### src/rtl/led_flicker_gen.sv
// LED flicker generator.
//
// Divides clk_i down to a tick time base and toggles the LED every act_hp
// ticks, where act_hp is a shadow copy of half_period_i that is reloaded only
// at toggle boundaries. With a zero half-period the block idles, LED off.
//
// Ports:
//   clk_i                 - clock, all logic on the rising edge
//   srst_n_i              - synchronous active-low reset
//   half_period_i         - requested half-period in ticks (0 = off)
//   led_o                 - registered LED drive (polarity set by LED_ACTIVE_LOW)
//   toggle_stb_o          - one-cycle pulse in the cycle led_o shows its new level
//   active_half_period_o  - half-period currently in use
module led_flicker_gen #(
    parameter int unsigned CLK_FREQ_HZ    = 25_000_000,
    parameter int unsigned TICK_HZ        = 1000,
    parameter int unsigned REG_SIZE       = 32,
    parameter bit          LED_ACTIVE_LOW = 1'b0
) (
    input  logic                clk_i,
    input  logic                srst_n_i,
    input  logic [REG_SIZE-1:0] half_period_i,
    output logic                led_o,
    output logic                toggle_stb_o,
    output logic [REG_SIZE-1:0] active_half_period_o
);

    localparam int unsigned TICK_DIV = CLK_FREQ_HZ / TICK_HZ;
    localparam int unsigned PW       = (TICK_DIV > 2) ? $clog2(TICK_DIV) : 1;

    localparam logic [PW-1:0]       PrescMax = PW'(TICK_DIV - 1);
    localparam logic [PW-1:0]       PrescOne = PW'(1);
    localparam logic [REG_SIZE-1:0] One      = REG_SIZE'(1);

    if (TICK_DIV < 2) begin : g_bad_tick_div
        $error("led_flicker_gen: CLK_FREQ_HZ / TICK_HZ must be at least 2");
    end

    // IDLE/RUN is fully determined by whether a half-period is loaded.
    typedef enum logic {
        StIdle,
        StRun
    } state_e;

    state_e              state;
    logic                tick;
    logic [PW-1:0]       presc_q, presc_d;
    logic [REG_SIZE-1:0] cnt_q, cnt_d;
    logic [REG_SIZE-1:0] act_hp_q, act_hp_d;
    logic                lvl_q, lvl_d;
    logic                stb_q, stb_d;
    logic                led_q;

    always_comb begin
        state = (act_hp_q == '0) ? StIdle : StRun;
    end

    always_comb begin
        presc_d  = presc_q;
        cnt_d    = cnt_q;
        act_hp_d = act_hp_q;
        lvl_d    = lvl_q;
        stb_d    = 1'b0;
        tick     = 1'b0;

        unique case (state)
            StIdle: begin
                presc_d = '0;
                cnt_d   = '0;
                lvl_d   = 1'b0;
                if (half_period_i != '0) begin
                    act_hp_d = half_period_i;
                end
            end
            StRun: begin
                tick    = (presc_q == PrescMax);
                presc_d = tick ? '0 : presc_q + PrescOne;
                if (tick) begin
                    // Last tick of the half-period: the only point where a new
                    // half_period_i is accepted, so a running period always
                    // completes with its original length.
                    if (cnt_q == act_hp_q - One) begin
                        cnt_d    = '0;
                        act_hp_d = half_period_i;
                        if (half_period_i == '0) begin
                            lvl_d = 1'b0;
                        end else begin
                            lvl_d = ~lvl_q;
                            stb_d = 1'b1;
                        end
                    end else begin
                        cnt_d = cnt_q + One;
                    end
                end
            end
            default: ;
        endcase
    end

    always_ff @(posedge clk_i) begin
        if (!srst_n_i) begin
            presc_q  <= '0;
            cnt_q    <= '0;
            act_hp_q <= '0;
            lvl_q    <= 1'b0;
            stb_q    <= 1'b0;
            led_q    <= LED_ACTIVE_LOW;
        end else begin
            presc_q  <= presc_d;
            cnt_q    <= cnt_d;
            act_hp_q <= act_hp_d;
            lvl_q    <= lvl_d;
            stb_q    <= stb_d;
            led_q    <= lvl_d ^ LED_ACTIVE_LOW;
        end
    end

    assign led_o                = led_q;
    assign toggle_stb_o         = stb_q;
    assign active_half_period_o = act_hp_q;

endmodule

### config.mk
export PLATFORM = ihp-sg13g2
export DESIGN_NAME = led_flicker_gen
export DESIGN_NICKNAME = d
export VERILOG_FILES = /design/src/rtl/led_flicker_gen.sv
export SDC_FILE = /design/constraint.sdc
export NUM_CORES = 1
export LEC_CHECK = 0
export ABC_AREA = 1
export BUFFER_PORTS_ARGS = -buffer_cell sg13g2_buf_2
export CAP_MARGIN = 10
export CELL_PAD_IN_SITES_DETAIL_PLACEMENT = 1
export CELL_PAD_IN_SITES_GLOBAL_PLACEMENT = 1
export CORE_AREA = 35 35 173 176
export CTS_CLUSTER_DIAMETER = 200
export CTS_CLUSTER_SIZE = 8
export DETAILED_ROUTE_END_ITERATION = 8
export DIE_AREA = 0 0 208 211
export PLACE_DENSITY_LB_ADDON = 0.05
export SLEW_MARGIN = 20
export SYNTH_ARGS = -nofsm -noshare
export SYNTH_HDL_FRONTEND = slang
export SYNTH_SLANG_ARGS = --single-unit
### constraint.sdc
create_clock -name clk_i -period 6.35 [get_ports clk_i]
set_input_delay 0.635 -clock clk_i [delete_from_list [all_inputs] [get_ports clk_i]]
set_output_delay 0.635 -clock clk_i [all_outputs]
set_load 0.005 [all_outputs]
* Yosys cells after proc, flatten, opt, wreduce, memory -nomap -nowiden
Cells that the tools add are included.
** Storage, ports and cells
- Register bits :: 81
- Input bits :: 34
- Output and inout bits :: 34
- Word-level logic and storage cells :: 38
** Cells by class
- $add $sub $neg :: 3
- Equality and inequality tests :: 5
- Multiplexer cells :: 15
- Bitwise logic cells :: 4
- Reduce and logical (&&, ||, !) cells :: 6
** Operator list (count)
- 32-bit 2-to-1 mux :: 5
- 32-bit one-hot mux with 2 select lines :: 2
- 32-bit logical NOT :: 2
- 32-bit by 1-bit adder with 32-bit output (second input constant) :: 1
- 32-bit equality test :: 1
- 32-bit nonzero test :: 1
- 32-bit by 1-bit subtractor with 32-bit output (second input constant) :: 1
- 15-bit one-hot mux with 2 select lines :: 1
- 15-bit by 1-bit adder with 15-bit output (second input constant) :: 1
- 15-bit equality test (second input constant) :: 1
- 15-bit 2-to-1 mux :: 1
- 2-bit by 1-bit inequality test with 1-bit output (second input constant) :: 3
- 1-bit 2-to-1 mux :: 5
- 1-bit NOT :: 4
- 4-bit OR reduction :: 1
- 3-bit AND reduction :: 1
- 1-bit one-hot mux with 2 select lines :: 1
- 2-bit AND reduction :: 1

* Logic depth before layout (Yosys ltp)
Gate-level depths: netlist (run 1).
- Depth after elaboration :: 5
- Gate-level depth with buffers :: 31
- Mapped depth without buffers :: 29

* Worst setup path before layout (run 1)
Ideal clock, no wire load.
- Path kind :: register to register
- From :: reg act_hp_q[1], in the netlist active_half_period_o[1]
- To :: reg act_hp_q[11], in the netlist active_half_period_o[11]
- Setup time :: 0.121 ns
- Data arrival time :: 2.860 ns
- Required time :: 6.229 ns
- Slack :: 3.369 ns
- Cell stages (with the launch flop) :: 26
- Buffers on the path :: 3
- Clock period less this slack :: 2.981 ns
- Cell sequence :: dfrbpq_1 nor2_2 nand4_1 nor3_2 nand4_1 nor3_2 nand4_1 nor3_2 nand4_1 nor3_2 nand4_1 nor3_2 nand3_1 nor2_2 nand3_1 nand2_1 nand2_1 nand2_1 nand3_1 nand2_1 buf_8 nand3_1 buf_4 buf_8 nand2_1 nor2b_1
** On the way
- Word-level cells in the longest chain between the ends :: 4
- Elaborated cells between the ends (all ways) :: 9
- Classes of those cells :: add/sub: 1; eq/ne: 4; mux: 2; reduce/logical: 2
** Ends and longest elaborated chain
- start, declared :: line 49 : logic [REG_SIZE-1:0] act_hp_q, act_hp_d;
- start signal, assigned :: line 111 : act_hp_q <= act_hp_d;
- 32-bit by 1-bit subtractor with 32-bit output or 32-bit logical NOT (tied branches) :: line 82, 55
- 32-bit equality test or 1-bit 2-to-1 mux (tied branches) :: line 82, 55
- 2-bit by 1-bit inequality test with 1-bit output (no source line)
- 3-bit AND reduction (no source line)
Parallel ways exist; a longest one is shown, timed or not.
A chain may end at the register's enable or synchronous reset.

* Final worst setup path (run 1)
- From :: reg act_hp_q[1], in the netlist active_half_period_o[1]
- To :: reg act_hp_q[30], in the netlist active_half_period_o[30]
The elaborated chain is that of the path after synthesis.

==> flow_summary.toml, run 1 <==
[outcome]
outcome = "complete, but fails checks"
violations = "fanout limit"

[critical_path]
cp_common_cell = "nand4_1"
worstPathArrival_ps = 4220
crit_end = "active_half_period_o[30]$_SDFFE_PN0P_"
critPathMaxFanout = 8
endpoint_kind = "register"
critPathMaxStageDelay_ps = 300
cpMaxStageDelayCell = "nand4_1"
path_cells = "nor2_2, nand4_1, nor3_2, nand4_1, nor3_2, nand4_1, nor3_2, nand4_1, nor3_2, nand4_1, nor3_2, nand3_1, nor2_2, nand3_1, inv_1, nor2_1, inv_4, buf_1, buf_1, buf_1, buf_1, nand4_1, nand2_1, nor2b_1"
r2r_end = "active_half_period_o[30]$_SDFFE_PN0P_"
worst_ep_required_time_ps = 6580
rr_worst_depth = 24
worst-setup-path-type = "register to register"
reg2reg_slack_ps = 2360
start_kind = "register"
r2r-start = "active_half_period_o[1]$_SDFFE_PN0P_"
crit_start = "active_half_period_o[1]$_SDFFE_PN0P_"

[cells_and_area]
final-instance-count-excl-fill = 893
n_antenna_cell = 0
nets = 914
fillers = 1419
final_common_cell = "nand2_1"
drive_above_1_share = 0.104
layout_common_cells = "nand2_1, inv_1, nor2_1"
area_delta_synth_final_pct = 17.4
fin_util = 0.574

[sta]
setup_viol = 0
hold_violations = 0
fin_skew_ps = 5.75
slew_headroom = 0.853
finalCritPeriodShare = 0.629
fmax_ghz = 0.250
tns_ps = 0
finalMaxSlewViolations = 0
drv_fanout = 1
rsz0062_at_grt = "no"
worst_pin_slew_ps = 368
setup_ws_ps = 2360
min_period_ps = 3990

[synthesis]
yosysWarnings = 1
synth_cells = 708
netlist-cell-type-count = 25
synth_area_sq_um = 9170
ys_seq_elements = 81
ys_seq_area_frac = 0.433
avgSynthCellArea_sq_um = 12.9

[floorplanning]
initial_core_util = 0.489
die-width_um = 208
core-area_sq_um = 18700
die_area_sq_um = 43900
top_level_ports = 68
die_y_um = 211
num_tap_cells = 0
row_count = 36

[cts]
clk_latency_ps = 340
cts_tree = "done"
clkTransAtPathRegs_ps = 40
hold_buffers = 0
clock-sinks = 81
cts_buffer_depth = 2
cts_made_buffers = 17
postCtsSetupBuffers = 0
cts.htree.levels = 4
cts-root-buf = "buf_4"
cts-resized-gates = 0

[grt]
antenna_found_initial = 0
grtUsageTotal = 0.0646
grt_max_degree = 17
overflow = 0
grt_pass1_wl_um = 32800
grt_pass1_vias = 5038

[route]
drt_iter0_markers = 250
ant_nets = 0
drc = 0
drt-pass1-iter-count = 4
vias_per_cell = 5.34
via_count = 4768
avgRoutedWirePerCell_um = 23.6
wl_um = 21000

[place]
dpl.hpwl_um = 17600
place.gp.congestion = 0.527
port_buffers = 67
dp_slack_ps = 2350
dp.cells = 861

[job]
maxCapViolations = 0

[min_path]
hp-class = "register to register"
[synthesized netlist by cell type, drive strengths merged]
cell type | count | share of area
a21oi | 7 | 0.0069
a22oi | 1 | 0.0012
and2 | 1 | 0.00099
buf | 26 | 0.033
dfrbpq | 81 | 0.43
inv | 101 | 0.061
nand2 | 187 | 0.15
nand2b | 8 | 0.0079
nand3 | 45 | 0.045
nand4 | 41 | 0.049
nor2 | 85 | 0.068
nor2b | 38 | 0.038
nor3 | 34 | 0.038
nor4 | 10 | 0.012
o21ai | 13 | 0.013
tiehi | 1 | 0.00079
xnor2 | 26 | 0.041
xor2 | 3 | 0.0048
[critical path: cells and delay by family, from the launching register on]
kind / cells / cell delay [ps]
AND/OR/NAND/NOR: 18 / 2760
flip-flops: 1 / 220
buffers and inverters: 6 / 900
[cell families (layout without fill, tap and decap cells)]
| logic type | Yosys count | in the layout | share of synthesized area |
|---|---|---|---|
| and+or+nand+nor | 449 | 449 | 0.406 |
| buffers and inverters | 127 | 232 | 0.0936 |
| DFF | 81 | 81 | 0.433 |
| xor gates and xnor gates | 29 | 29 | 0.0459 |
| AOI/OAI and AO/OA | 21 | 21 | 0.0210 |
| other | 1 | 81 | 0.000792 |
[worst min path at each step]
| stage | to | slack (ps) | depth (start not counted) | start |
|---|---|---|---|---|
| floorplan | presc_q[0]$_SDFF_PP0_ | 250 | 1 | presc_q[0]$_SDFF_PP0_ |
| global placement | presc_q[0]$_SDFF_PP0_ | 260 | 1 | presc_q[0]$_SDFF_PP0_ |
| detailed placement | presc_q[0]$_SDFF_PP0_ | 260 | 1 | presc_q[0]$_SDFF_PP0_ |
| CTS | presc_q[0]$_SDFF_PP0_ | 270 | 1 | presc_q[0]$_SDFF_PP0_ |
| global route | presc_q[0]$_SDFF_PP0_ | 290 | 1 | presc_q[0]$_SDFF_PP0_ |
| finish | presc_q[0]$_SDFF_PP0_ | 270 | 1 | presc_q[0]$_SDFF_PP0_ |
[state kept, by name (all words and copies together) (netlist names)]
register and flops:
toggle_stb_o 1, cnt_q 32, active_half_period_o 32, presc_q 15
led_o 1
[layer usage]
layer,track usage,wire length (um)
Metal2,0.166,11800
Metal3,0.0978,8640
Metal4,0.000882,598
Metal5,0,3
[layout make-up]
cell class | count | area (sq um) | area share
clock buffer | 17 | 392 | 0.0364
clock inverter | 15 | 81.6 | 0.00759
tie | 81 | 588 | 0.0546
sequential | 81 | 3970 | 0.369
inverter | 101 | 555 | 0.0516
multi-input combinational | 499 | 4330 | 0.403
timing repair buffer | 99 | 840 | 0.0781
[through the flow]
stage                     hold slack (ps)  cell area, sq um
after global placement                256             10300
after detailed placement              261             10300
after floorplan                       246              9750
after CTS                             272             10800
final                                 268             10800
after global routing                  288             10800
Power of run 1 is left out: the tool's default activity adds up to more than one toggle a clock period on the data nets, which glitch-free logic cannot reach.
==> run 2: changes to the inputs <==
--- a/config.mk
+++ b/config.mk
@@ -5,16 +5,16 @@
 export SDC_FILE = /design/constraint.sdc
 export NUM_CORES = 1
 export LEC_CHECK = 0
-export ABC_AREA = 1
+export ABC_AREA = 0
 export BUFFER_PORTS_ARGS = -buffer_cell sg13g2_buf_2
 export CAP_MARGIN = 10
 export CELL_PAD_IN_SITES_DETAIL_PLACEMENT = 1
 export CELL_PAD_IN_SITES_GLOBAL_PLACEMENT = 1
-export CORE_AREA = 35 35 173 176
+export CORE_AREA = 35 35 179 182
 export CTS_CLUSTER_DIAMETER = 200
 export CTS_CLUSTER_SIZE = 8
 export DETAILED_ROUTE_END_ITERATION = 8
-export DIE_AREA = 0 0 208 211
+export DIE_AREA = 0 0 214 217
 export PLACE_DENSITY_LB_ADDON = 0.05
 export SLEW_MARGIN = 20
 export SYNTH_ARGS = -nofsm -noshare
==> constraint.sdc (replaced) <==
create_clock -name clk_i -period 4.15 [get_ports clk_i]
set_input_delay 0.415 -clock clk_i [delete_from_list [all_inputs] [get_ports clk_i]]
set_output_delay 0.415 -clock clk_i [all_outputs]
set_load 0.005 [all_outputs]
==> flow_summary.toml, run 2 <==
[cts]
cts_tree = "done"
cts.htree.levels = 4
cts_buffer_depth = 2
cts-resized-gates = 0
clk_latency_ps = 300
clock-sinks = 81
cts-root-buf = "buf_8"
cts_made_buffers = 17
hold_buffers = 0
postCtsSetupBuffers = 0
clkTransAtPathRegs_ps = 30

[sta]
fmax_ghz = 0.322
hold_violations = 0
setup_viol = 0
drv_fanout = 1
rsz0062_at_grt = "no"
fin_skew_ps = 5.99
slew_headroom = 0.825
finalMaxSlewViolations = 0
finalCritPeriodShare = 0.749
setup_ws_ps = 1040
min_period_ps = 3110
worst_pin_slew_ps = 439
tns_ps = 0

[critical_path]
path_cells = "nor4_2, nand3_1, buf_1, buf_1, nor4_1, nor3_1, or2_1, nor4_2, nand4_1, nand2b_1, buf_1, buf_1, buf_1, o21ai_1"
r2r_end = "active_half_period_o[17]$_SDFFE_PN0P_"
critPathMaxStageDelay_ps = 360
crit_end = "active_half_period_o[17]$_SDFFE_PN0P_"
cp_top_family = "simple AND/OR/NAND/NOR gates"
start_kind = "register"
rr_worst_depth = 14
cpMaxStageDelayCell = "nand3_1"
critPathBufInv = 5
reg2reg_slack_ps = 1040
cp_common_cell = "buf_1"
endpoint_kind = "register"
crit_start = "active_half_period_o[4]$_SDFFE_PN0P_"
worst-setup-path-type = "register to register"
r2r-start = "active_half_period_o[4]$_SDFFE_PN0P_"
critPathMaxFanout = 8
worst_ep_required_time_ps = 4330
cp.depth = 14
worstPathArrival_ps = 3290

[synthesis]
synth_top_cell_area_share = 0.413
synth_cells = 654
ys_top_cells_by_area = "dfrbpq_1, xnor2_1, inv_1"
yosys.area.top_type = "dfrbpq_1"
ys.flop_type = "dfrbpq_1"
ys_top_cells_by_count = "inv_1, dfrbpq_1, nor2_1"
ys_seq_area_frac = 0.413
synth_area_sq_um = 9610
avgSynthCellArea_sq_um = 14.7
netlist-cell-type-count = 33
ys_seq_elements = 81
yosysMostFrequentCell = "inv_1"
yosysWarnings = 1

[grt]
overflow = 0
grt_pass1_vias = 5004
busiest_layer = "Metal2"
grt_use_metal4 = 0
grtUsageTotal = 0.0656
grt_max_degree = 17
grt_pass1_wl_um = 35100
gr-usage-metal3 = 0.102
grt_util_metal2 = 0.166
antenna_found_initial = 0

[cells_and_area]
drive_above_1_share = 0.114
final-instance-count-excl-fill = 821
fin_util = 0.550
fillers = 1460
seq_area_sq_um = 3970
multiInputGateArea_sq_um = 4700
nets = 842
layout_common_cells = "inv_1, dfrbpq_1, tiehi"
n_antenna_cell = 0
area_delta_synth_final_pct = 18.0
final_common_cell = "inv_1"

[floorplanning]
row_count = 38
die_area_sq_um = 46400
initial_core_util = 0.466
die_y_um = 217
core-area_sq_um = 20600
die-width_um = 214
top_level_ports = 68
num_tap_cells = 0

[min_path]
hp-class = "register to register"

[power_and_ir_drop]
power.leakage_nw = 549
ir_drop_mv = 7.06
power_density_nw_per_um2 = 356

[outcome]
violations = "fanout limit"
outcome = "complete, but fails checks"

[place]
place.gp.congestion = 0.527
dp.cells = 789
port_buffers = 67
dp_slack_ps = 1050
dpl.hpwl_um = 18700

[route]
drc = 0
vias_per_cell = 5.88
via_count = 4826
drt-pass1-iter-count = 4
ant_nets = 0
wl_um = 22900
drt_iter0_markers = 224
avgRoutedWirePerCell_um = 27.9

[job]
maxCapViolations = 0
==> run 2: changes by cell type in the layout (fill, tap and decap cells not counted), moves of 20 or more <==
cell / delta
nor2_1: -20
nor2b_1: -34
nand3_1: -25
or2_1: +39
xor2_1: +23
nand2_1: -147
o21ai_1: +31
nor4_1: +25
==> run 2: cells by family after synthesis <==
logic type / Yosys count / share of synthesized area
compound gates: 68 / 0.0706
flops: 81 / 0.413
xor+xnor: 67 / 0.101
buf+inv: 121 / 0.0971
other cells: 1 / 0.000756
simple gates: 311 / 0.308
mux: 5 / 0.00944
==> run 2: worst min-delay path by stage <==
stage	endpoint	slack, ps	from	cells past startpoint
floorplan	presc_q[0]$_SDFF_PP0_	270	presc_q[0]$_SDFF_PP0_	1
detailed placement	presc_q[0]$_SDFF_PP0_	290	presc_q[0]$_SDFF_PP0_	1
global route	presc_q[0]$_SDFF_PP0_	320	presc_q[0]$_SDFF_PP0_	1
CTS	presc_q[0]$_SDFF_PP0_	300	presc_q[0]$_SDFF_PP0_	1
global placement	presc_q[0]$_SDFF_PP0_	280	presc_q[0]$_SDFF_PP0_	1
finish	presc_q[0]$_SDFF_PP0_	310	presc_q[0]$_SDFF_PP0_	1
==> run 2: cell type report <==
type | count | share of cell area
clock inverter | 15 | 0.00721
clock buffer | 17 | 0.0661
multi-input combinational | 451 | 0.415
tie | 81 | 0.0519
timing repair buffer | 92 | 0.0697
inverter | 84 | 0.0404
sequential | 81 | 0.350
==> run 2: where the power goes <==
part           switching [mW]  internal [mW]
clock                   0.280          0.587
combinational            1.12          0.678
sequential              0.121           1.25
==> run 2: routing by layer <==
| metal | vias to the layer above | wire (um) |
|---|---|---|
| Metal1 | 2506 | - |
| Metal3 | 94 | 9710 |
| Metal4 | 0 | 496 |
| Metal2 | 2226 | 12700 |
| Metal5 | - | 0 |
==> run 2: through the flow <==
stage / hold slack (ps) / cell area (sq um) / power (mW)
3_5_place_dp: 292 / 10500 / 3.17
5_1_grt: 317 / 11300 / 4.30
4_1_cts: 302 / 11300 / 4.06
3_3_place_gp: 282 / 10500 / 3.13
2_1_floorplan: 269 / 10200 / 2.74
6_report: 306 / 11300 / 4.03
Power figures use the tool's default switching activity.
==> run 3: changes to the inputs <==
--- a/config.mk
+++ b/config.mk
@@ -10,11 +10,11 @@
 export CAP_MARGIN = 10
 export CELL_PAD_IN_SITES_DETAIL_PLACEMENT = 1
 export CELL_PAD_IN_SITES_GLOBAL_PLACEMENT = 1
-export CORE_AREA = 35 35 179 182
+export CORE_AREA = 35 35 188 191
 export CTS_CLUSTER_DIAMETER = 200
 export CTS_CLUSTER_SIZE = 8
 export DETAILED_ROUTE_END_ITERATION = 8
-export DIE_AREA = 0 0 214 217
+export DIE_AREA = 0 0 223 226
 export PLACE_DENSITY_LB_ADDON = 0.05
 export SLEW_MARGIN = 20
 export SYNTH_ARGS = -nofsm -noshare
==> constraint.sdc (replaced) <==
create_clock -name clk_i -period 2.6 [get_ports clk_i]
set_input_delay 0.26 -clock clk_i [delete_from_list [all_inputs] [get_ports clk_i]]
set_output_delay 0.26 -clock clk_i [all_outputs]
set_load 0.005 [all_outputs]
==> flow_summary.toml, run 3 (synthesis gave the netlist of run 2 again) <==
[outcome]
outcome = "complete, but fails checks"
violations = "fanout limit"

[sta]
fmax_ghz = 0.425
min_period_ps = 2350
rsz0062_at_grt = "no"
tns_ps = 0
slew_headroom = 0.829
hold_violations = 0
worst_pin_slew_ps = 428
finalMaxSlewViolations = 0
setup_viol = 0
drv_fanout = 1
fin_skew_ps = 18.3
finalCritPeriodShare = 0.904

[power_and_ir_drop]
power_density_nw_per_um2 = 576
power.leakage_nw = 693
ir_drop_mv = 30.1

[cells_and_area]
drive_above_1_share = 0.121
nets = 858
final_common_cell = "inv_1"
n_antenna_cell = 0
area_delta_synth_final_pct = 19.5
layout_common_cells = "inv_1, dfrbpq_1, tiehi"
fin_area_sq_um = 11500

[route]
wl_metal4_um = 451
ant_nets = 0
avgRoutedWirePerCell_um = 27.0
drt_iter0_markers = 189
drt-pass1-iter-count = 4
wl_metal3_um = 9990
wl_metal2_um = 12100
drc = 0
via_count = 4803
wl_um = 22600
vias_per_cell = 5.74

[floorplanning]
initial_core_util = 0.416
core-area_sq_um = 23100
die-width_um = 223
die_y_um = 226
top_level_ports = 68
die_area_sq_um = 50400
row_count = 40
num_tap_cells = 0

[grt]
grtUsageTotal = 0.0600
grt_pass1_vias = 5044
grt_max_degree = 17
antenna_found_initial = 0
overflow = 0
grt_pass1_wl_um = 34300

[cts]
cts_buffer_depth = 2
clkTransAtPathRegs_ps = 30
cts-root-buf = "buf_8"
hold_buffers = 0
cts_tree = "done"
cts.htree.levels = 4
cts_made_buffers = 17
clk_latency_ps = 320
clock-sinks = 81

[critical_path]
worstPathArrival_ps = 2530
worst-setup-path-type = "register to register"
endpoint_kind = "register"
r2r_end = "active_half_period_o[11]$_SDFFE_PN0P_"
reg2reg_slack_ps = 250
critPathMaxFanout = 8
worst_ep_required_time_ps = 2780
start_kind = "register"
rr_worst_depth = 15
r2r-start = "active_half_period_o[10]$_SDFFE_PN0P_"

[min_path]
min_delay_worst_endpoint = "active_half_period_o[3]$_SDFFE_PN0P_"
hp-class = "input port to register"
whs_path_depth = 4
worstHoldStart = "half_period_i[3]"

[place]
port_buffers = 67
place.gp.congestion = 0.526
postPlaceCellArea_sq_um = 10600
dpl.hpwl_um = 18500

[job]
maxCapViolations = 0
## run 3: cell types whose count changed in the layout (fill, tap and decap cells not counted), sizes merged
cell and delta:
buf +16
## run 3: metrics by stage
step	power, mW	cells	hold slack [ps]	setup WS (ps)	util
after floorplan	4.37	734	269	654	-
after CTS	6.57	832	157	39.7	0.495
after global routing	7.05	837	168	21.4	0.497
final	6.60	837	177	248	0.497
after global placement	5.09	800	281	113	0.459
after detailed placement	5.15	800	290	91.6	0.459
## run 3: worst max-delay path, cell delays in order, from the launching register on
cell      delay, ps
dfrbpq_1        210
nor4_2          140
buf_2           140
nand3_1         100
buf_1           170
buf_1           140
buf_1           160
nor4_1          170
nor4_1           90
a21oi_1          90
or2_1           130
nand4_1         160
nand2b_1        100
buf_2           160
buf_1           190
o21ai_1          80
## run 3: per-layer routing
metal   vias up  global-route usage  part of all wire
Metal2     2181               0.148              0.54
Metal1     2543                   -                 -
Metal4        0                   0             0.020
Metal3       79              0.0962              0.44
Metal5        -                   0                 0
## run 3: layout make-up
class,count,area (sq um)
fillers,1669,11600
clock buffers,17,749
tie cells,81,588
inverters,84,457
repair buffers,108,922
multi-input cells,451,4710
clock inverters,15,81.6
flip-flops and latches,81,3970
## run 3: power breakdown
group          switching, mW  internal [mW]
logic                   1.85           1.19
registers              0.182           1.99
clock network          0.445          0.940
## run 3: worst max-delay path by stage
| stage | to | from | cells after the start |
|---|---|---|---|
| 6_report | active_half_period_o[11]$_SDFFE_PN0P_ | active_half_period_o[10]$_SDFFE_PN0P_ | 15 |
| 5_1_grt | active_half_period_o[9]$_SDFFE_PN0P_ | active_half_period_o[8]$_SDFFE_PN0P_ | 15 |
| 3_3_place_gp | active_half_period_o[20]$_SDFFE_PN0P_ | active_half_period_o[12]$_SDFFE_PN0P_ | 11 |
| 4_1_cts | active_half_period_o[20]$_SDFFE_PN0P_ | active_half_period_o[9]$_SDFFE_PN0P_ | 13 |
| 3_5_place_dp | active_half_period_o[20]$_SDFFE_PN0P_ | active_half_period_o[9]$_SDFFE_PN0P_ | 13 |
| 2_1_floorplan | cnt_q[30]$_SDFFE_PN0P_ | active_half_period_o[4]$_SDFFE_PN0P_ | 13 |
## run 3: timing repair
action | in CTS | in global routing
setup buffers | 0 | 5
gates resized for setup | 0 | 2
setup endpoints to repair | 0 | 58
